This design was run with a modified .lib file in place of the original IHP SG13G2 PDK's. Gate delays, capacitances and power were changed (see the excerpt below), so these are not the results of the original IHP SG13G2. The PDK's .lef, .gds and wire RC files are unchanged.

--- src/rtl/hazard_pkg.sv ---
// Shared encodings and width helpers for the ID-stage hazard scoreboard.
package hazard_pkg;

  // A forward select of zero means the operand comes from the register file.
  localparam int unsigned FWD_RF = 0;

  // Register address width. A single-register file still gets one address bit.
  function automatic int unsigned aw_f(input int unsigned num_regs);
    return (num_regs > 1) ? $clog2(num_regs) : 1;
  endfunction

  // Forward select width. It must be able to encode every age from 0 to wb_lat.
  function automatic int unsigned sw_f(input int unsigned wb_lat);
    return $clog2(wb_lat + 1);
  endfunction

endpackage

--- src/rtl/hazard_src_check.sv ---
// Per-source hazard check. Finds the youngest in-flight writer of the addressed
// register and decides whether its result can be forwarded yet or ID must stall.
module hazard_src_check
  import hazard_pkg::*;
#(
  parameter int unsigned WB_LAT     = 3,
  parameter int unsigned ALU_READY  = 1,
  parameter int unsigned LOAD_READY = 2,
  parameter int unsigned FWD_EN     = 1,
  parameter int unsigned SW         = sw_f(WB_LAT)
) (
  input  logic              i_used,
  input  logic [WB_LAT:1]   i_pend,
  input  logic [WB_LAT:1]   i_ld,
  output logic              o_stall,
  output logic [SW-1:0]     o_sel
);

  logic        w_hit;
  logic        w_is_ld;
  int unsigned w_age;

  // Priority encoder. The scan runs from oldest to youngest, so the lowest age wins.
  always_comb begin
    w_hit   = 1'b0;
    w_is_ld = 1'b0;
    w_age   = 0;
    for (int k = WB_LAT; k >= 1; k--) begin
      if (i_pend[k]) begin
        w_hit   = 1'b1;
        w_is_ld = i_ld[k];
        w_age   = k;
      end
    end
  end

  // Readiness compare and bypass selection for the youngest writer.
  always_comb begin
    o_stall = 1'b0;
    o_sel   = SW'(FWD_RF);
    if (i_used && w_hit) begin
      if (FWD_EN != 0) begin
        o_stall = (w_age < (w_is_ld ? LOAD_READY : ALU_READY));
        // The regfile is write-first in WB, so a WB-age writer needs no bypass.
        if (w_age != WB_LAT) begin
          o_sel = SW'(w_age);
        end
      end else begin
        o_stall = (w_age < WB_LAT);
      end
    end
  end

endmodule

--- src/rtl/hazard_scoreboard.sv ---
// ID-stage hazard scoreboard. It tracks in-flight writers per register by pipeline
// age, and from that produces the stall and forward selects for both ID sources.
// It also honours flushes and counts stall cycles.
module hazard_scoreboard
  import hazard_pkg::*;
#(
  parameter int unsigned NUM_REGS   = 4,
  parameter int unsigned WB_LAT     = 3,
  parameter int unsigned ALU_READY  = 1,
  parameter int unsigned LOAD_READY = 2,
  parameter int unsigned FWD_EN     = 1,
  parameter int unsigned FLUSH_AGE  = 1,
  parameter int unsigned CNT_W      = 16,
  parameter int unsigned AW         = aw_f(NUM_REGS),
  parameter int unsigned SW         = sw_f(WB_LAT)
) (
  input  logic             clk,
  input  logic             rst_n,
  input  logic             i_id_valid,
  input  logic             i_id_a_used,
  input  logic [AW-1:0]    i_id_a_addr,
  input  logic             i_id_b_used,
  input  logic [AW-1:0]    i_id_b_addr,
  input  logic             i_id_dst_we,
  input  logic [AW-1:0]    i_id_dst_addr,
  input  logic             i_id_is_load,
  input  logic             i_flush,
  output logic             o_stall,
  output logic             o_issue,
  output logic [SW-1:0]    o_fwd_a_sel,
  output logic [SW-1:0]    o_fwd_b_sel,
  output logic [CNT_W-1:0] o_stall_cnt
);

  // Bit k of a row is set while a writer of that register sits at age k.
  logic [WB_LAT:1]  r_pend [NUM_REGS];
  logic [WB_LAT:1]  r_ld   [NUM_REGS];
  logic [WB_LAT:1]  w_pend_d [NUM_REGS];
  logic [WB_LAT:1]  w_ld_d   [NUM_REGS];
  logic [CNT_W-1:0] r_stall_cnt;
  logic [CNT_W-1:0] w_stall_cnt_d;

  logic             w_stall_a;
  logic             w_stall_b;
  logic             w_insert;

  hazard_src_check #(
    .WB_LAT     (WB_LAT),
    .ALU_READY  (ALU_READY),
    .LOAD_READY (LOAD_READY),
    .FWD_EN     (FWD_EN),
    .SW         (SW)
  ) u_src_a (
    .i_used  (i_id_a_used),
    .i_pend  (r_pend[i_id_a_addr]),
    .i_ld    (r_ld[i_id_a_addr]),
    .o_stall (w_stall_a),
    .o_sel   (o_fwd_a_sel)
  );

  hazard_src_check #(
    .WB_LAT     (WB_LAT),
    .ALU_READY  (ALU_READY),
    .LOAD_READY (LOAD_READY),
    .FWD_EN     (FWD_EN),
    .SW         (SW)
  ) u_src_b (
    .i_used  (i_id_b_used),
    .i_pend  (r_pend[i_id_b_addr]),
    .i_ld    (r_ld[i_id_b_addr]),
    .o_stall (w_stall_b),
    .o_sel   (o_fwd_b_sel)
  );

  // Issue control. A flush overrides the stall and blocks the ID instruction.
  always_comb begin
    o_stall  = i_id_valid & ~i_flush & (w_stall_a | w_stall_b);
    o_issue  = i_id_valid & ~o_stall & ~i_flush;
    w_insert = o_issue & i_id_dst_we;
  end

  // Age every writer by one stage. A flush kills the young ones, and age 1 takes the new writer.
  always_comb begin
    for (int r = 0; r < NUM_REGS; r++) begin
      w_pend_d[r] = '0;
      w_ld_d[r]   = '0;
      for (int k = 1; k < WB_LAT; k++) begin
        w_pend_d[r][k+1] = r_pend[r][k] & ~(i_flush && (k <= FLUSH_AGE));
        w_ld_d[r][k+1]   = r_ld[r][k]   & ~(i_flush && (k <= FLUSH_AGE));
      end
      w_pend_d[r][1] = w_insert & (i_id_dst_addr == AW'(r));
      w_ld_d[r][1]   = w_insert & (i_id_dst_addr == AW'(r)) & i_id_is_load;
    end
  end

  // Saturating count of stall cycles.
  always_comb begin
    w_stall_cnt_d = r_stall_cnt;
    if (o_stall && (r_stall_cnt != '1)) begin
      w_stall_cnt_d = r_stall_cnt + 1'b1;
    end
  end

  // State registers.
  always_ff @(posedge clk or negedge rst_n) begin
    if (!rst_n) begin
      for (int r = 0; r < NUM_REGS; r++) begin
        r_pend[r] <= '0;
        r_ld[r]   <= '0;
      end
      r_stall_cnt <= '0;
    end else begin
      for (int r = 0; r < NUM_REGS; r++) begin
        r_pend[r] <= w_pend_d[r];
        r_ld[r]   <= w_ld_d[r];
      end
      r_stall_cnt <= w_stall_cnt_d;
    end
  end

  assign o_stall_cnt = r_stall_cnt;

endmodule

--- config.mk ---
export PLATFORM = ihp-sg13g2
export DESIGN_NAME = hazard_scoreboard
export DESIGN_NICKNAME = d
export VERILOG_FILES = /design/src/rtl/hazard_pkg.sv /design/src/rtl/hazard_src_check.sv /design/src/rtl/hazard_scoreboard.sv
export SDC_FILE = /design/constraint.sdc
export NUM_CORES = 1
export LEC_CHECK = 0
export ABC_CLOCK_PERIOD_IN_PS = 1200
export BUFFER_PORTS_ARGS = -buffer_cell sg13g2_buf_2
export CAP_MARGIN = 20
export CORE_UTILIZATION = 40
export CTS_CLUSTER_DIAMETER = 40
export DETAILED_ROUTE_END_ITERATION = 7
export GPL_ROUTABILITY_DRIVEN = 0
export LIB_FILES = /design/modified/sg13g2_stdcell_typ_1p20V_25C.lib
export PLACE_DENSITY = 0.7
export SYNTH_ARGS = -nofsm -noshare
export SYNTH_HDL_FRONTEND = slang
export SYNTH_SLANG_ARGS = --single-unit
--- constraint.sdc ---
create_clock -name clk -period 1.2 [get_ports clk]
set_input_delay 0.24 -clock clk [delete_from_list [all_inputs] [get_ports clk]]
set_output_delay 0.24 -clock clk [all_outputs]
set_load 0.005 [all_outputs]
--- ihp-sg13g2_excerpts/config.mk ---
# Some lines of ihp-sg13g2/config.mk
# The design's config.mk overrides what is set with ?=.
export DONT_USE_CELLS += \
sg13g2_lgcp_1 \
sg13g2_sighold \
sg13g2_slgcp_1 \
sg13g2_dfrbp_2
export CORE_MARGIN ?= 17.5
export PLACE_DENSITY ?= 0.65
export MIN_ROUTING_LAYER    ?= Metal2
export MAX_ROUTING_LAYER    ?= Metal5
--- ihp-sg13g2_excerpts/tech.lef ---
# Some lines of ihp-sg13g2/lef/sg13g2_tech.lef
LAYER Metal2
  TYPE ROUTING ;
  DIRECTION VERTICAL ;
  PITCH 0.48 ;
  WIDTH 0.20 ;
END Metal2
LAYER Metal3
  TYPE ROUTING ;
  DIRECTION HORIZONTAL ;
  PITCH 0.42 ;
  WIDTH 0.20 ;
END Metal3
LAYER Metal4
  TYPE ROUTING ;
  DIRECTION VERTICAL ;
  PITCH 0.48 ;
  WIDTH 0.20 ;
END Metal4
LAYER Metal5
  TYPE ROUTING ;
  DIRECTION HORIZONTAL ;
  PITCH 0.42 ;
  WIDTH 0.20 ;
END Metal5
# Some lines of ihp-sg13g2/lef/sg13g2_stdcell.lef
SITE CoreSite
  CLASS CORE ;
  SIZE 0.48 BY 3.78 ;
END CoreSite
--- ihp-sg13g2_excerpts/setRC.tcl ---
# Some lines of ihp-sg13g2/setRC.tcl
# Resistance in kohm and capacitance in pF, per um of wire. Final timing uses extracted values instead.
set_layer_rc -layer Metal2 -resistance 2.53519E-03 -capacitance 1.69121E-04
set_layer_rc -layer Metal3 -resistance 1.54329E-03 -capacitance 1.82832E-04
set_layer_rc -layer Metal4 -resistance 6.31424E-04 -capacitance 1.66454E-04
set_layer_rc -layer Metal5 -resistance 6.84051E-04 -capacitance 8.57431E-05
set_wire_rc -signal -resistance 2.07259E-03 -capacitance 1.73072E-04
set_wire_rc -clock -resistance 2.48603E-03 -capacitance 1.44812E-04
--- ihp-sg13g2_excerpts/modified/cells.lib ---
/* Modified .lib (not the original IHP SG13G2 values) */
/* An excerpt, not the whole library; the values are the modified ones that the flow read. It holds,
   for a selection of cell families, the type with the most total area after synthesis (run 1). Some
   cells of the worst setup path after synthesis (run 1) are included. Delay tables are given for
   some arcs of that path, cut to the rows and columns near its slews and loads. Where several
   tables fit an arc's edges, the slowest sets its delay; tables that set no delay on this path are
   left out. Further tables are examples, with their first few index points only. Other cells,
   attributes and tables are omitted. */
/* /design/modified/sg13g2_stdcell_typ_1p20V_25C.lib (modified) */
library (sg13g2_stdcell_typ_1p20V_25C) {
  delay_model : table_lookup;
  capacitive_load_unit (1,pf);
  leakage_power_unit : "1pW";
  time_unit : "1ns";
  voltage_unit : "1V";
  nom_voltage : 1.2;
  power_lut_template (POWER_7x7ds1) {
    variable_1 : input_transition_time;
    variable_2 : total_output_net_capacitance;
  }
  lu_table_template (TIMING_DELAY_7x7ds1) {
    variable_1 : input_net_transition;
    variable_2 : total_output_net_capacitance;
  }
  power_lut_template (passive_POWER_7x1ds1) {
    variable_1 : input_transition_time;
  }
  cell (sg13g2_a22oi_1) {
    area : 10.8486;
    cell_leakage_power : 76.3758;
    pin (Y) {
      direction : "output";
      function : "!((A1*A2)+(B1*B2))";
      timing () {
        related_pin : "A1";
        timing_sense : negative_unate;
        timing_type : combinational;
        cell_rise (TIMING_DELAY_7x7ds1) {
          index_1 ("0.0186, 0.0966, 0.174");
          index_2 ("0.001, 0.0234");
          values ( \
            "0.0448825, 0.154006", \
            "0.0680832, 0.18165", \
            "0.0818799, 0.204661" \
          );
        }
      }
    }
    pin (A1) {
      direction : "input";
      capacitance : 0.00279325;
    }
    pin (A2) {
      direction : "input";
      capacitance : 0.00278612;
    }
    pin (B1) {
      direction : "input";
      capacitance : 0.00273408;
    }
    pin (B2) {
      direction : "input";
      capacitance : 0.00271385;
    }
  }
  cell (sg13g2_and2_1) {
    area : 9.072;
    cell_leakage_power : 77.0616;
    pin (X) {
      direction : "output";
      function : "(A*B)";
    }
    pin (A) {
      direction : "input";
      capacitance : 0.00193235;
    }
    pin (B) {
      direction : "input";
      capacitance : 0.00192745;
    }
  }
  cell (sg13g2_and2_2) {
    area : 10.8864;
    pin (X) {
      direction : "output";
      function : "(A*B)";
      timing () {
        related_pin : "A";
        timing_sense : positive_unate;
        timing_type : combinational;
        cell_rise (TIMING_DELAY_7x7ds1) {
          index_1 ("0.0186, 0.0966");
          index_2 ("0.001, 0.0468, 0.078");
          values ( \
            "0.0623813, 0.121529, 0.154976", \
            "0.0900159, 0.149804, 0.18325" \
          );
        }
      }
    }
    pin (A) {
      direction : "input";
      capacitance : 0.00192937;
    }
    pin (B) {
      direction : "input";
      capacitance : 0.00194045;
    }
  }
  cell (sg13g2_buf_2) {
    area : 9.072;
    cell_leakage_power : 188.807;
    pin (X) {
      direction : "output";
      function : "A";
      timing () {
        related_pin : "A";
        timing_sense : positive_unate;
        timing_type : combinational;
        cell_rise (TIMING_DELAY_7x7ds1) {
          index_1 ("0.0186, 0.0966, 0.174");
          index_2 ("0.001, 0.0468");
          values ( \
            "0.058311, 0.13125", \
            "0.0972487, 0.171312", \
            "0.122442, 0.198046" \
          );
        }
      }
    }
    pin (A) {
      direction : "input";
      capacitance : 0.00243591;
    }
  }
  cell (sg13g2_dfrbpq_1) {
    area : 48.9888;
    cell_leakage_power : 301.204;
    pin (Q) {
      direction : "output";
      function : "IQ";
      timing () {
        related_pin : "CLK";
        timing_sense : non_unate;
        timing_type : rising_edge;
        cell_rise (TIMING_DELAY_7x7ds1) {
          index_1 ("0.0186, 0.0966");
          index_2 ("0.001, 0.0234");
          values ( \
            "0.184448, 0.261436", \
            "0.228782, 0.306448" \
          );
        }
      }
    }
    pin (CLK) {
      direction : "input";
      capacitance : 0.00196647;
      internal_power () {
        rise_power (passive_POWER_7x1ds1) {
          index_1 ("0.0186, 0.0966, 0.174");
          values ( \
            "0.0152446, 0.0147115, 0.0147479" \
          );
        }
      }
    }
    pin (D) {
      direction : "input";
      capacitance : 0.00100793;
    }
    pin (RESET_B) {
      direction : "input";
      capacitance : 0.00361153;
    }
    ff (IQ,IQN) {
      clear : "RESET_B'";
      clocked_on : "CLK";
      next_state : "D";
    }
  }
  cell (sg13g2_inv_1) {
    area : 5.4432;
    cell_leakage_power : 57.9629;
    pin (Y) {
      direction : "output";
      function : "!(A)";
      timing () {
        related_pin : "A";
        timing_sense : negative_unate;
        timing_type : combinational;
        cell_rise (TIMING_DELAY_7x7ds1) {
          index_1 ("0.0186, 0.0966, 0.174");
          index_2 ("0.001, 0.0234");
          values ( \
            "0.0156292, 0.0645216", \
            "0.0302734, 0.096808", \
            "0.0375891, 0.122383" \
          );
        }
      }
    }
    pin (A) {
      direction : "input";
      capacitance : 0.0028101;
    }
  }
  cell (sg13g2_mux4_1) {
    area : 38.1024;
    cell_leakage_power : 260.386;
    pin (X) {
      direction : "output";
      function : "(A0*(!S0*!S1))+(A1*(S0*!S1))+(A2*(!S0*S1))+(A3*(S0*S1))";
      timing () {
        related_pin : "A0";
        timing_sense : positive_unate;
        timing_type : combinational;
        cell_rise (TIMING_DELAY_7x7ds1) {
          index_1 ("0.0186, 0.0966");
          index_2 ("0.001, 0.0234");
          values ( \
            "0.101745, 0.16071", \
            "0.12613, 0.185195" \
          );
        }
      }
      internal_power () {
        related_pin : "S1";
        rise_power (POWER_7x7ds1) {
          index_1 ("0.0186, 0.0966");
          index_2 ("0.001, 0.0234");
          values ( \
            "0.00713901, 0.00742624", \
            "0.00742068, 0.00776858" \
          );
        }
      }
    }
    pin (A0) {
      direction : "input";
      capacitance : 0.00255981;
    }
    pin (A1) {
      direction : "input";
      capacitance : 0.00253896;
    }
    pin (A2) {
      direction : "input";
      capacitance : 0.00255857;
    }
    pin (A3) {
      direction : "input";
      capacitance : 0.00261539;
    }
    pin (S0) {
      direction : "input";
      capacitance : 0.00758888;
    }
    pin (S1) {
      direction : "input";
      capacitance : 0.00461661;
    }
  }
  cell (sg13g2_nand4_1) {
    area : 10.8864;
    cell_leakage_power : 88.8246;
    pin (Y) {
      direction : "output";
      function : "!(A*B*C*D)";
      timing () {
        related_pin : "D";
        timing_sense : negative_unate;
        timing_type : combinational;
        cell_fall (TIMING_DELAY_7x7ds1) {
          index_1 ("0.0186, 0.0966");
          index_2 ("0.001, 0.0234");
          values ( \
            "0.103695, 0.326113", \
            "0.135993, 0.362481" \
          );
        }
      }
    }
    pin (A) {
      direction : "input";
      capacitance : 0.00198101;
    }
    pin (B) {
      direction : "input";
      capacitance : 0.00207713;
    }
    pin (C) {
      direction : "input";
      capacitance : 0.00209006;
    }
    pin (D) {
      direction : "input";
      capacitance : 0.00206954;
    }
  }
  cell (sg13g2_nor2_2) {
    area : 10.8864;
    pin (Y) {
      direction : "output";
      function : "!(A+B)";
      timing () {
        related_pin : "B";
        timing_sense : negative_unate;
        timing_type : combinational;
        cell_rise (TIMING_DELAY_7x7ds1) {
          index_1 ("0.0966, 0.174");
          index_2 ("0.001, 0.0234");
          values ( \
            "0.037657, 0.0972667", \
            "0.0453666, 0.117977" \
          );
        }
      }
    }
    pin (A) {
      direction : "input";
      capacitance : 0.00609349;
    }
    pin (B) {
      direction : "input";
      capacitance : 0.00588454;
    }
  }
  cell (sg13g2_nor2b_1) {
    area : 9.072;
    cell_leakage_power : 69.0367;
    pin (Y) {
      direction : "output";
      function : "!(A+!B_N)";
    }
    pin (A) {
      direction : "input";
      capacitance : 0.00306965;
    }
    pin (B_N) {
      direction : "input";
      capacitance : 0.00237923;
    }
  }
  cell (sg13g2_or2_2) {
    area : 10.8864;
    cell_leakage_power : 147.945;
    pin (X) {
      direction : "output";
      function : "(A+B)";
      timing () {
        related_pin : "A";
        timing_sense : positive_unate;
        timing_type : combinational;
        cell_rise (TIMING_DELAY_7x7ds1) {
          index_1 ("0.0186, 0.0966, 0.174");
          index_2 ("0.001, 0.0468, 0.078");
          values ( \
            "0.0798929, 0.165824, 0.218209", \
            "0.129746, 0.2166, 0.268964", \
            "0.163802, 0.253228, 0.305506" \
          );
        }
      }
    }
    pin (A) {
      direction : "input";
      capacitance : 0.0021368;
    }
    pin (B) {
      direction : "input";
      capacitance : 0.00198676;
    }
  }
  cell (sg13g2_xnor2_1) {
    area : 14.5152;
    cell_leakage_power : 120.756;
    pin (Y) {
      direction : "output";
      function : "!(A^B)";
      timing () {
        related_pin : "B";
        timing_sense : positive_unate;
        timing_type : combinational;
        when : "A";
        cell_rise (TIMING_DELAY_7x7ds1) {
          index_1 ("0.0186, 0.0966");
          index_2 ("0.001, 0.0234");
          values ( \
            "0.082367, 0.163224", \
            "0.121401, 0.204081" \
          );
        }
      }
      internal_power () {
        related_pin : "B";
        rise_power (POWER_7x7ds1) {
          index_1 ("0.0186, 0.0966, 0.174");
          index_2 ("0.001, 0.0234, 0.039");
          values ( \
            "0.0124888, 0.0124369, 0.0121536", \
            "0.0119594, 0.0122069, 0.0121468", \
            "0.0119682, 0.0122288, 0.0121425" \
          );
        }
      }
    }
    pin (A) {
      direction : "input";
      capacitance : 0.00444121;
    }
    pin (B) {
      direction : "input";
      capacitance : 0.00401976;
    }
  }
}
# results with the modified .lib
Word-level counts from Yosys, hierarchy flattened
Index checks and enable logic that the tools add are counted.

storage, ports and cells
  bits in registers = 40
  bits in latches = 0
  bits in writable memories = 0
  bits in read-only memories = 0
  input port bits = 14
  output and inout bits = 22
  logic and storage cells = 88
  memories kept = 0

cells by class
  add/subtract/negate cells = 1
  multipliers = 0
  divide/modulo/power cells = 0
  order comparisons = 4
  equality and inequality tests = 6
  shift operators = 0
  mux-type cells = 38
  bitwise logic cells = 26
  reduce and logical (&&, ||, !) cells = 4

operators with widths
  kind                   count
  $lt 2x32->1            2
  $bmux 3 s2             4
  $mux 2                 12
  $mux 3                 8
  $and 1x1->1            21
  $add 16x1->16 const B  1
  $ne 16x16->1 const B   1
  $mux 1                 14
  $ge 3x3->1 const B     2
  $not 2->3              2
  $eq 2x2->1 const B     2
  $ne 2x2->1 const B     2
  $logic_and 1x1->1      3
  $eq 2x1->1 const B     1
  $logic_not 2->1        1
  $not 1->1              2
  $or 1x1->1             1

Logic depth before layout (Yosys ltp)
Gate-level depths: netlist (run 1).

  word-level depth = 18
  depth in mapped cells = 7
  depth with buffers taken out = 6

Cells and area by module
From an unflattened synthesis (run 1), not the netlist that was laid out.

unflattened totals
  cell total of the unflattened synthesis = 151
  area total of the unflattened synthesis = 3385.7 um^2

by module, submodules not included
  module             times used  cells an instance  area each (um^2)  seq. area each (um^2)
  hazard_scoreboard  1           143                3320.4            1959.6
  hazard_src_check   2           4                  32.7              0.0

Worst setup path after synthesis (run 1)
OpenSTA, ideal clock, no wires.

  path kind = flip-flop to flip-flop
  start point = register r_stall_cnt[12], in the netlist o_stall_cnt[12]
  end point = register r_stall_cnt[3], in the netlist o_stall_cnt[3]
  library setup time = 0.155 ns
  data arrival time = 0.969 ns
  data required time = 1.045 ns
  path slack = 0.077 ns
  cell stages (with the launch flop) = 7
  buffers on the path = 0
  clock period less this slack = 1.123 ns
  path through = dfrbpq_1 and2_2 nand3_1 nor2_2 nand4_1 nand4_1 xnor2_1

on the way
  cells in the longest elaborated chain, start to end = 2

ends and longest elaborated chain
  element                 line                      text
  start, declared         hazard_scoreboard.sv:40   logic [CNT_W-1:0] r_stall_cnt;
  start signal, assigned  hazard_scoreboard.sv:117  r_stall_cnt <= w_stall_cnt_d;
  $ne 16x16->1            hazard_scoreboard.sv:99   if (o_stall && (r_stall_cnt != '1)) begin
  $logic_and 1x1->1       hazard_scoreboard.sv:99

Every way passes these cells.
A chain may end at the register's enable or synchronous reset.

Final worst setup path (run 1)
  start point = register r_pend[0] (netlist name)
  end point = output port o_stall

on the way
  cells in the longest elaborated chain, start to end = 9
  elaborated cells between the ends (all ways) = 22
  those cells by class = 2 x order compare; 16 x mux; 2 x bitwise; 2 x reduce/logical

ends and longest elaborated chain
  element                                  line                                              text
  start, declared                          hazard_scoreboard.sv:36                           logic [WB_LAT:1] r_pend [NUM_REGS];
  start signal, assigned by index          hazard_scoreboard.sv:114                          r_pend[r] <= w_pend_d[r];
  $bmux 3 s2 (on tied branches)            hazard_scoreboard.sv:55, hazard_scoreboard.sv:69
  $mux 3 (on tied branches) (2 in series)  hazard_scoreboard.sv:55, hazard_scoreboard.sv:69
  $mux 1                                   hazard_src_check.sv:29                            if (i_pend[k]) begin
  $mux 2                                   hazard_src_check.sv:43                            o_stall = (w_age < (w_is_ld ? LOAD_READY : ALU_READY));
  $lt 2x32->1                              hazard_src_check.sv:43
  $mux 1                                   hazard_src_check.sv:41                            if (i_used && w_hit) begin
  $or 1x1->1 (*)                           hazard_scoreboard.sv:77                           o_stall = i_id_valid & ~i_flush & (w_stall_a | w_stall_b);
  $and 1x1->1 (*)                          hazard_scoreboard.sv:77
  end, declared                            hazard_scoreboard.sv:28                           output logic o_stall,

Mark *: on every way between the ends. The rest lies on a longest branch, timed or not. The select of a mux whose other input is x is not followed.

The excerpt's cells in the synthesized netlist (run 1)
instances and area
  library cell                   count  area (um^2)
  dfrbpq_1                       28     1371.7
  xnor2_1                        14     203.2
  mux4_1                         4      152.4
  nor2b_1                        13     117.9
  nand4_1                        8      87.1
  and2_1                         8      72.6
  a22oi_1                        2      21.7
  inv_1                          3      16.3
  and2_2                         1      10.9
  nor2_2                         1      10.9
  or2_2                          1      10.9
  buf_2                          1      9.1
  types not in the excerpt (12)  39     437.3
  total                          123    2521.9

Slew, load and delay along the worst setup path after synthesis (run 1)
OpenSTA, ideal clock, no wires.

launch
  path kind = flip-flop to flip-flop
  clock arrival at the launching flip-flop = 0.0000 ns

arc by arc
  library cell  arc       transitions   input transition (ns)  fanout  load capacitance (pF)  arc delay (ns)  arrival at the output (ns)
  dfrbpq_1      CLK to Q  rise to rise  0.0000                 4       0.0134                 0.2164          0.2164
  and2_2        A to X    rise to rise  0.0764                 3       0.0067                 0.0903          0.3067
  nand3_1       C to Y    rise to fall  0.0263                 4       0.0117                 0.1557          0.4624
  nor2_2        B to Y    fall to rise  0.1565                 2       0.0049                 0.0559          0.5183
  nand4_1       D to Y    rise to fall  0.0454                 5       0.0099                 0.2035          0.7218
  nand4_1       D to Y    fall to rise  0.1869                 1       0.0040                 0.1284          0.8502
  xnor2_1       B to Y    rise to rise  0.0910                 1       0.0010                 0.1186          0.9688

at the end point
  data arrival time = 0.9688 ns
  data required time = 1.0454 ns
  path slack = 0.0766 ns

# results with the modified .lib
==> PnR_summary.wiki, run 1 <==
{| class="wikitable"
! Metric !! Value
|-
| Floorplan die area || approximately 13,000 um2
|-
| Final Skew || 0.00296 ns
|-
| Tap Cells || 0
|-
| Actual transition at the worst max-transition pin || 0.192 ns
|-
| Worst path slowest cell || sg13g2_dfrbpq_2
|-
| CTS Root Buffer Type || sg13g2_buf_4
|-
| Outcome || finished, violations left
|-
| Data required time of the critical path || 0.96 ns
|-
| Final hold viol count || 0
|-
| Clock tree from TritonCTS || done
|-
| Net count reported at finish || ~210
|-
| Total overflow reported by the global router || 0
|-
| Number of top-level pins || 36
|-
| Crit-path cells || mux2_1 > a22oi_1 > nand2b_2 > a21oi_2 > buf_8 > buf_1 > buf_2
|-
| Capturing element type of the critical path || output port
|-
| Total CTS buffers || 5
|-
| Reg2reg setup slack || -0.07 ns
|-
| Core Area || 5950 um2
|-
| Min-Delay Path Depth || 2
|-
| Violated checks || setup timing
|-
| Crit share post-route || 107%
|-
| Worst-path fanout max || 3
|-
| Core Rows || 20
|-
| Detailed-route wire length per cell || 24.3 um
|-
| Setup violation total in the final timing report || 6
|-
| Fraction of final layout cells sized beyond drive strength 1 || about 31%
|-
| Hold-fix buffers at CTS || 0
|-
| Overall global routing resource usage || 5.25%
|-
| Initial drt markers || 56
|-
| Vias post-DR || 1,138
|-
| Worst vdd rail ir drop || 7.78 mV
|-
| Number of maximum-capacitance constraint violations || 0
|-
| Final worst setup slack || -0.0795 ns
|-
| Maximum level of the CTS H-tree || 2
|-
| Number of distinct library cell variants in the gate-level netlist after synthesis || 24
|-
| Capture instance of the worst register-to-register path || o_stall_cnt[13]
|-
| Chip height || 114 um
|-
| Design Area, Final || 3220 um2
|-
| First-pass GRT wire length || about 7600 um
|-
| Post-Synthesis Net Count || 137
|-
| Proportion of synthesized chip area in sequential cells || 54.4%
|-
| Setup TNS || -0.252 ns
|-
| Synthesized area per cell || 20.5 um2
|-
| Top achievable clock speed || 782 MHz
|-
| Leakage power total || around 170 nW
|-
| Worst hold path startpoint || i_flush
|-
| Overall die width || approximately 110 um
|-
| Post-detailed-routing wire length || about 4700 um
|-
| Ant diodes || 0
|-
| Cell depth of the worst flop-to-flop path || 8
|-
| Antenna violations before repair || 0
|-
| HPWL after DPL || between 3000 and 4000 um
|-
| Unrepaired setup endpoints after global routing || yes
|-
| Clock latency on the worst-skew pair || 0.19 ns
|-
| WP data arrival || 1.04 ns
|-
| Delay of the slowest cell on the worst path || 0.23 ns
|-
| Clock transition at the register clock pins on the worst setup and hold paths after CTS || ~0.040 ns
|-
| Post-Syn Area || 2520 um2
|-
| Power per unit of standard cell area || 678 nW/um2
|-
| Via count of the first global-routing pass || 1,209
|-
| Number of remaining DRC errors || 0
|-
| Tightest Hold Check Type || in -> reg
|-
| Instance area at placement || approximately 3000 um2
|-
| Endpoint of the worst hold path || r_pend[1]
|-
| Number of pins with negative max-slew slack in the final report || 0
|-
| Metal2 wire length || around 2800 um
|-
| Maximum number of pins on one net before global-route repair || 9
|-
| Pins over their fanout limit || 0
|-
| Startpoint Class || flop
|-
| Wire length on Metal3 || between 1500 and 2000 um
|-
| Ys Warns || 1
|-
| Metal4 layer wire length in the routed design || roughly 55 um
|-
| Count of TritonRoute iterations in the first routing pass || 4
|-
| R2R Path Start || r_pend[0]
|-
| Via density per instance || around 6
|-
| Clock Sink Count || 28
|-
| Tmin final || 1.28 ns
|-
| Register bit count reported by yosys || 28
|-
| Count of input and output buffers || 35
|-
| Layout overhead on the synthesized area || 27.6%
|-
| Antenna-violating nets left || 0
|-
| CP Class || reg -> out
|-
| Slew margin rel. || 92.4%
|-
| Cells after synthesis || around 120
|-
| Clock buffer depth || 2
|-
| Initial cell density of the core || 42.4%
|}
## sequential cells by signal (all words and copies together) (netlist names)
register     flops
o_stall_cnt     16
r_pend           8
r_ld             4
## critical path: cells and delay by family (launching register included)
kind	cells	cell delay [ns]
compound gates	2	0.16
buf+inv	3	0.23
flops	1	0.23
mux	1	0.07
simple gates	1	0.16
## worst max-delay path by stage
stage                               start               to  slack (ns)  cells past startpoint
after floorplan           o_stall_cnt[12]   o_stall_cnt[3]        0.08                      6
after global placement     i_id_b_addr[1]  o_stall_cnt[13]       -0.07                      8
after detailed placement   i_id_a_addr[1]  o_stall_cnt[13]       -0.12                      8
after CTS                       r_pend[6]          o_stall       -0.09                      7
after global routing            r_pend[6]          o_stall       -0.16                      7
final                           r_pend[0]          o_stall       -0.08                      7
## per-stage QoR
| step | power, mW | utilization [%] | setup WS (ns) | std cells | hold slack, ns |
|---|---|---|---|---|---|
| detailed placement | 1.85 | 50.7 | -0.117 | 182 | 0.329 |
| floorplan | 1.80 | - | 0.0766 | 123 | 0.291 |
| CTS | 2.19 | 52.8 | -0.0913 | 191 | 0.182 |
| finish | 2.18 | 54.1 | -0.0795 | 195 | 0.189 |
| global placement | 1.85 | 50.7 | -0.0740 | 182 | 0.327 |
| global route | 2.23 | 54.1 | -0.159 | 195 | 0.176 |
## where the power goes
part	internal, mW	switching [mW]
Combinational	0.0514	0.0356
Sequential	1.75	0.00146
Clock	0.199	0.146
Total	2.00	0.183
## routing by layer
| metal | up-vias | global-route usage [%] | share of wire [%] |
|---|---|---|---|
| Metal5 | - | 0 | 0 |
| Metal1 | 613 | - | - |
| Metal4 | 0 | 0 | 1.2 |
| Metal3 | 16 | 7.45 | 40 |
| Metal2 | 509 | 14.4 | 59 |
## kinds of logic (layout without fill, tap and decap cells)
| logic type | Yosys count | count (layout) | synth area share [%] |
|---|---|---|---|
| DFF | 28 | 28 | 54.4 |
| buffers and inverters | 5 | 77 | 1.30 |
| and+or+nand+nor | 63 | 63 | 24.8 |
| muxes | 9 | 9 | 9.64 |
| AOI/OAI and AO/OA | 4 | 4 | 1.80 |
| xor gates and xnor gates | 14 | 14 | 8.06 |
## cells in the mapped netlist
master	count	area (um2)
sg13g2_dfrbpq_1	28	1370
sg13g2_inv_1	3	16.3
sg13g2_mux2_1	5	90.7
sg13g2_nor4_1	2	21.8
sg13g2_nor2_1	1	7.26
sg13g2_and2_2	1	10.9
sg13g2_and2_1	8	72.6
sg13g2_mux4_1	4	152
sg13g2_and3_1	3	38.1
sg13g2_xnor2_1	14	203
sg13g2_nand3_1	9	81.6
sg13g2_buf_1	1	7.26
sg13g2_a21oi_1	1	9.07
sg13g2_or2_2	1	10.9
sg13g2_a21oi_2	1	14.5
sg13g2_nor2b_1	13	118
sg13g2_nand2_1	5	36.3
sg13g2_and3_2	1	12.7
sg13g2_a22oi_1	2	21.7
sg13g2_nand2b_1	5	45.4
sg13g2_nand4_1	8	87.1
sg13g2_nor2_2	1	10.9
sg13g2_buf_2	1	9.07
sg13g2_and4_1	5	72.6
## layout by cell type (no fill, tap or decap), types with 5 or more instances in the layout
cell / n
sg13g2_buf_2: 38
sg13g2_nand3_1: 9
sg13g2_xnor2_1: 14
sg13g2_dfrbpq_1: 24
sg13g2_buf_4: 5
sg13g2_mux2_1: 5
sg13g2_nor2b_1: 12
sg13g2_and2_1: 8
sg13g2_and4_1: 5
sg13g2_nand4_1: 8
sg13g2_buf_1: 29
## area by class of cell
| cell class | count | area, um2 |
|---|---|---|
| Timing Repair Buffer | 69 | 602 |
| Multi-Input combinational cell | 90 | 1150 |
| Fill cell | 335 | 2730 |
| Clock buffer | 5 | 72.6 |
| Inverter | 3 | 16.3 |
| Sequential cell | 28 | 1380 |
## repair_timing
| item | CTS | global route |
|---|---|---|
| setup buffers | 4 | 4 |
| setup endpoints to repair | 8 | 16 |
| resized for setup | 6 | 8 |
| pin swaps | 6 | 5 |
No activity file was read; power rests on OpenSTA's default activity.
==> run 2, diff against run 1 <==
--- a/config.mk
+++ b/config.mk
@@ -5,7 +5,7 @@
 export SDC_FILE = /design/constraint.sdc
 export NUM_CORES = 1
 export LEC_CHECK = 0
-export ABC_CLOCK_PERIOD_IN_PS = 1200
+export ABC_CLOCK_PERIOD_IN_PS = 1550
 export BUFFER_PORTS_ARGS = -buffer_cell sg13g2_buf_2
 export CAP_MARGIN = 20
 export CORE_UTILIZATION = 40
@@ -13,7 +13,7 @@
 export DETAILED_ROUTE_END_ITERATION = 7
 export GPL_ROUTABILITY_DRIVEN = 0
 export LIB_FILES = /design/modified/sg13g2_stdcell_typ_1p20V_25C.lib
-export PLACE_DENSITY = 0.7
+export PLACE_DENSITY = 0.67
 export SYNTH_ARGS = -nofsm -noshare
 export SYNTH_HDL_FRONTEND = slang
 export SYNTH_SLANG_ARGS = --single-unit
==> constraint.sdc (replaced) <==
create_clock -name clk -period 1.55 [get_ports clk]
set_input_delay 0.31 -clock clk [delete_from_list [all_inputs] [get_ports clk]]
set_output_delay 0.31 -clock clk [all_outputs]
set_load 0.005 [all_outputs]
# results with the modified .lib
==> run 2 against run 1 <==
Against the previous run:
- global-route usage shrank 0.47 points
- clock power shrank 21%
- largest cell class unchanged
- clock skew rose by 0.0032 ns
- critical path depth is 1 lower
- utilization shrank 4.4 points
- the run now ends clean
- register-to-register slack improved by 0.23 ns
==> PnR_summary.wiki, run 2 (same netlist as run 1, synthesis figures left out) <==
{| class="wikitable"
! Metric !! Value
|-
| Clock buffer depth || 2
|-
| Capturing element type of the critical path || output port
|-
| Antenna-violating nets left || 0
|-
| Area used by multi-input combinational logic || 1120 um2
|-
| Metal4 layer wire length in the routed design || 73 um
|-
| GR Layer Usage Metal3 || 6.10%
|-
| Data required time of the critical path || 1.24 ns
|-
| Clock transition at the register clock pins on the worst setup and hold paths after CTS || 0.04 ns
|-
| Metal2 wire length || ~2600 um
|-
| WP data arrival || 1.13 ns
|-
| Hold-fix buffers at CTS || 0
|-
| Count of TritonRoute iterations in the first routing pass || 4
|-
| Setup violation total in the final timing report || 0
|-
| Overall global routing resource usage || approximately 4.8%
|-
| Core Area || slightly below 6000 um2
|-
| First-pass GRT wire length || 6730 um
|-
| Overall die width || between 100 and 150 um
|-
| Clock latency on the worst-skew pair || approximately 0.20 ns
|-
| Initial cell density of the core || 42.4%
|-
| Delay of the slowest cell on the worst path || 0.26 ns
|-
| Worst hold path startpoint || i_flush
|-
| Global-route Metal4 utilization || 0%
|-
| Number of flip-flops in the largest register || 16
|-
| Tmin final || 1.44 ns
|-
| Worst vdd rail ir drop || 3.20 mV
|-
| Core Rows || 20
|-
| Maximum number of pins on one net before global-route repair || 9
|-
| Vias post-DR || 1,064
|-
| CTS Root Buffer Type || sg13g2_buf_4
|-
| Total power after layout || 1.68 mW
|-
| Worst path slowest cell || sg13g2_dfrbpq_1
|-
| Leading cell type in the layout, fill and taps excluded || sg13g2_buf_2
|-
| Final hold viol count || 0
|-
| Slew margin rel. || 87.9%
|-
| Crit share post-route || between 90% and 100%
|-
| Post-detailed-routing wire length || 4410 um
|-
| Chip height || around 110 um
|-
| Number of maximum-capacitance constraint violations || 0
|-
| Number of top-level pins || 36
|-
| HPWL after DPL || 3630 um
|-
| Final standard cell utilization of the core || 49.7%
|-
| Number of fill cells in the layout || approximately 350
|-
| Number of pins with negative max-slew slack in the final report || 0
|-
| Total of cells resized after clock tree synthesis || 0
|-
| Most used routing layer in global routing || Metal2
|-
| Crit-path cells || mux2_1 > a22oi_1 > nand2b_1 > a21oi_2 > buf_1 > buf_2
|-
| Leakage power total || approximately 180 nW
|-
| Startpoint Class || flop
|-
| Number of standard cells in the final layout excluding fillers || ~170
|-
| Layout overhead on the synthesized area || 17.2%
|-
| Total overflow reported by the global router || 0
|-
| Wire length on Metal3 || 1770 um
|-
| Clock tree from TritonCTS || done
|-
| Tightest Hold Check Type || in -> reg
|-
| Ant diodes || 0
|-
| Post-CTS setup repair buffer count || 0
|-
| Maximum level of the CTS H-tree || 2
|-
| Via count of the first global-routing pass || 1,060
|-
| Count of input and output buffers || 35
|-
| Design Area, Final || between 2000 and 3000 um2
|-
| Number of cells after detailed placement || roughly 160
|-
| FF+latch area || 1370 um2
|-
| R2R Path Start || o_stall_cnt[12]
|-
| Smallest hold slack || about 0.25 ns
|-
| Category of cells accounting for the largest share of critical-path delay || flip-flops
|-
| Worst slack at placement || 0.0972 ns
|-
| CP Class || reg -> out
|-
| Fraction of final layout cells sized beyond drive strength 1 || 27.2%
|-
| Buffers and inverters on the worst path || 2
|-
| Total CTS buffers || 5
|-
| Detailed-route wire length per cell || roughly 26 um
|-
| Outcome || completed
|-
| Pins over their fanout limit || 0
|-
| Net count reported at finish || between 150 and 200
|-
| Clock Sink Count || 28
|-
| Antenna violations before repair || 0
|-
| Final worst setup slack || 0.106 ns
|-
| Tap Cells || 0
|-
| Power per unit of standard cell area || 569 nW/um2
|-
| Unrepaired setup endpoints after global routing || no
|-
| Setup TNS || 0 ns
|-
| Via density per instance || approximately 6.3
|-
| GR Util Metal2 || 14.0%
|-
| First element of the critical path || r_pend[0]
|-
| Floorplan die area || 13,100 um2
|-
| Worst-path fanout max || 8
|-
| Initial drt markers || between 80 and 90
|-
| Leading cell types in the layout, fill and taps excluded || sg13g2_buf_2 (36), sg13g2_dfrbpq_1 (28), sg13g2_xnor2_1 (14)
|-
| Top achievable clock speed || a little under 700 MHz
|-
| Final Skew || 0.00615 ns
|-
| Actual transition at the worst max-transition pin || 0.303 ns
|-
| Number of remaining DRC errors || 0
|-
| Instance area at placement || between 2000 and 3000 um2
|}
## run 2: changes by cell type in the layout (fill, tap and decap cells not counted), moves of 2 or more
cell             before  now
sg13g2_buf_1         29    7
sg13g2_dfrbpq_1      24   28
sg13g2_dfrbpq_2       4    0
sg13g2_nand2_1        2    5
sg13g2_nand2_2        3    0
sg13g2_buf_2         38   36
sg13g2_buf_8          2    0
sg13g2_nand2b_1       3    5
sg13g2_nand2b_2       2    0
## run 2: worst paths after layout
check                             endpoint  slack, ns  cells past startpoint
max in group asynchronous   o_stall_cnt[9]       0.82                      3
min in group asynchronous   o_stall_cnt[5]       0.33                      1
min reg2reg                o_stall_cnt[10]       0.34                      1
max                                o_stall       0.11                      6
max reg2reg                 o_stall_cnt[3]       0.16                      6
min                             r_pend[10]       0.25                      2
## run 2: layer usage
layer / part of all wire (%) / up-vias
Metal5: 0.18 / -
Metal4: 1.7 / 3
Metal3: 40 / 19
Metal2: 58 / 483
Metal1: - / 559
## run 2: power by group
part           internal, mW  total [mW]  switching (mW)
Sequential             1.35        1.35         0.00165
Clock                 0.154       0.271           0.117
Combinational        0.0352      0.0592          0.0240
Total                  1.54        1.68           0.142
## run 2: final cells by class
cell class / instances / area share (%)
inverters: 3 / 0.552
multi-input cells: 90 / 37.8
repair buffers: 43 / 12.8
flip-flops and latches: 28 / 46.4
clock buffers: 5 / 2.46
==> run 3, diff against run 2 <==
--- a/config.mk
+++ b/config.mk
@@ -5,7 +5,7 @@
 export SDC_FILE = /design/constraint.sdc
 export NUM_CORES = 1
 export LEC_CHECK = 0
-export ABC_CLOCK_PERIOD_IN_PS = 1550
+export ABC_CLOCK_PERIOD_IN_PS = 1400
 export BUFFER_PORTS_ARGS = -buffer_cell sg13g2_buf_2
 export CAP_MARGIN = 20
 export CORE_UTILIZATION = 40
==> constraint.sdc (replaced) <==
create_clock -name clk -period 1.4 [get_ports clk]
set_input_delay 0.28 -clock clk [delete_from_list [all_inputs] [get_ports clk]]
set_output_delay 0.28 -clock clk [all_outputs]
set_load 0.005 [all_outputs]
# results with the modified .lib
==> run 3 against run 2 <==
Against the previous run:
- clock skew down 0.0039 ns
- final cell count up 4.1%
- sequential cell count unchanged
- largest cell class unchanged
- clock-buffer cell count unchanged
- critical path type unchanged
- global-route usage up 0.096 points
==> PnR_summary.wiki, run 3 (same netlist as run 1, synthesis figures left out) <==
{| class="wikitable"
! Metric !! Value
|-
| Outcome || completed
|-
| Number of pins with negative max-slew slack in the final report || 0
|-
| Worst vdd rail ir drop || 4.21 mV
|-
| Total overflow reported by the global router || 0
|-
| Smallest hold slack || 0.222 ns
|-
| Clock latency on the worst-skew pair || 0.20 ns
|-
| Unrepaired setup endpoints after global routing || yes
|-
| Leakage power total || approximately 180 nW
|-
| Crit-path cells || mux2_1 > a22oi_1 > nand2b_2 > nand2_1 > nor2_2 > buf_2
|-
| Tmin final || 1.33 ns
|-
| Instance area at placement || 2930 um2
|-
| Tap Cells || 0
|-
| Net count reported at finish || 192
|-
| Maximum number of pins on one net before global-route repair || 9
|-
| Overall die width || roughly 110 um
|-
| Startpoint Class || flop
|-
| Number of remaining DRC errors || 0
|-
| Clock buffer depth || 2
|-
| CTS Root Buffer Type || sg13g2_buf_4
|-
| Total CTS buffers || 5
|-
| Count of input and output buffers || 35
|-
| Leading cell types in the layout, fill and taps excluded || sg13g2_buf_2 (36), sg13g2_dfrbpq_1 (24), sg13g2_xnor2_1 (14)
|-
| CP Class || reg -> out
|-
| Clock tree from TritonCTS || done
|-
| Via density per instance || 6.03
|-
| Initial cell density of the core || 42.4%
|-
| Tightest Hold Check Type || in -> reg
|-
| First-pass GRT wire length || 6980 um
|-
| Antenna-violating nets left || 0
|-
| Capturing element type of the critical path || output port
|-
| Layout overhead on the synthesized area || 20.7%
|-
| WP data arrival || 1.05 ns
|-
| Initial drt markers || a little over 60
|-
| Fraction of final layout cells sized beyond drive strength 1 || 30.7%
|-
| Number of flip-flops in the largest register || 16
|-
| Core Area || between 5000 and 6000 um2
|-
| Delay of the slowest cell on the worst path || ~0.24 ns
|-
| Wire length on Metal3 || 1820 um
|-
| Number of cells after detailed placement || approximately 170
|-
| Number of standard cells in the final layout excluding fillers || 176
|-
| Worst path slowest cell || sg13g2_dfrbpq_2
|-
| Clock Sink Count || 28
|-
| Floorplan die area || 13,100 um2
|-
| Antenna violations before repair || 0
|-
| Leading cell type in the layout, fill and taps excluded || sg13g2_buf_2
|-
| Clock transition at the register clock pins on the worst setup and hold paths after CTS || 0.04 ns
|-
| Ant diodes || 0
|-
| Total power after layout || 1.87 mW
|-
| Worst-path fanout max || 4
|-
| Pins over their fanout limit || 0
|-
| Count of TritonRoute iterations in the first routing pass || 4
|-
| Final worst setup slack || 0.0660 ns
|-
| Number of top-level pins || 36
|-
| Setup violation total in the final timing report || 0
|-
| Overall global routing resource usage || 4.88%
|-
| Hold-fix buffers at CTS || 0
|-
| HPWL after DPL || 3640 um
|-
| Core Rows || 20
|-
| Chip height || 114 um
|-
| Number of maximum-capacitance constraint violations || 0
|-
| Crit share post-route || 95.3%
|-
| Worst slack at placement || -0.0109 ns
|-
| Vias post-DR || 1,062
|-
| Actual transition at the worst max-transition pin || 0.172 ns
|-
| Final Skew || 0.00230 ns
|-
| Via count of the first global-routing pass || 1,107
|-
| Detailed-route wire length per cell || roughly 26 um
|-
| Design Area, Final || about 3000 um2
|-
| Data required time of the critical path || 1.12 ns
|-
| Post-detailed-routing wire length || 4510 um
|-
| Metal4 layer wire length in the routed design || 23 um
|-
| Power per unit of standard cell area || 613 nW/um2
|-
| Final hold viol count || 0
|-
| Metal2 wire length || 2670 um
|-
| Top achievable clock speed || roughly 750 MHz
|-
| Slew margin rel. || 93.1%
|-
| Maximum level of the CTS H-tree || 2
|}
-- run 3: metrics by stage --
| stage | setup TNS, ns | utilization (%) |
|---|---|---|
| finish | 0 | 51.2 |
| global route | -0.0306 | 51.2 |
| CTS | 0 | 50.6 |
| detailed placement | -0.0206 | 49.2 |
| global placement | 0 | 49.2 |
| floorplan | 0 | - |
-- run 3: critical path, delay by kind of cell (launching register included) --
kind	cells	cell delay, ns
flip-flops	1	0.24
buffers and inverters	1	0.09
AO/OA/AOI/OAI	1	0.10
AND/OR/NAND/NOR	3	0.34
multiplexers	1	0.09
-- run 3: area by class of cell --
class	count	area, um2
Sequential cell	28	1380
Multi-Input combinational cell	90	1130
Clock buffer	5	72.6
Timing Repair Buffer	50	445
Fill cell	345	2910
Inverter	3	16.3
-- run 3: routing by layer --
layer	share of wire (%)	vias to the layer above	GRT usage, %
Metal1	-	573	-
Metal5	0	-	0
Metal2	59	481	13.7
Metal3	40	8	6.66
Metal4	0.51	0	0
-- run 3: repair_timing --
action	4_1_cts	5_1_grt
endpoints found under the setup margin	1	7
resized for setup	2	6
setup buffers	1	2
pin swaps	1	1
-- run 3: worst paths after layout --
path / start / end / slack (ns) / cells after the start
setup / recovery: r_pend[6] / o_issue / 0.07 / 6
hold / removal: i_flush / r_pend[1] / 0.22 / 2
setup reg to reg: r_pend[6] / o_stall_cnt[3] / 0.11 / 8
hold reg to reg: r_pend[0] / r_pend[1] / 0.32 / 1
max in group asynchronous: rst_n / r_pend[7] / 0.80 / 2
min in group asynchronous: rst_n / o_stall_cnt[14] / 0.34 / 1
-- run 3: where the power goes --
part / total, mW / switching (mW) / internal, mW
Sequential: 1.50 / 0.00177 / 1.50
Combinational: 0.0671 / 0.0275 / 0.0396
Clock: 0.300 / 0.129 / 0.171
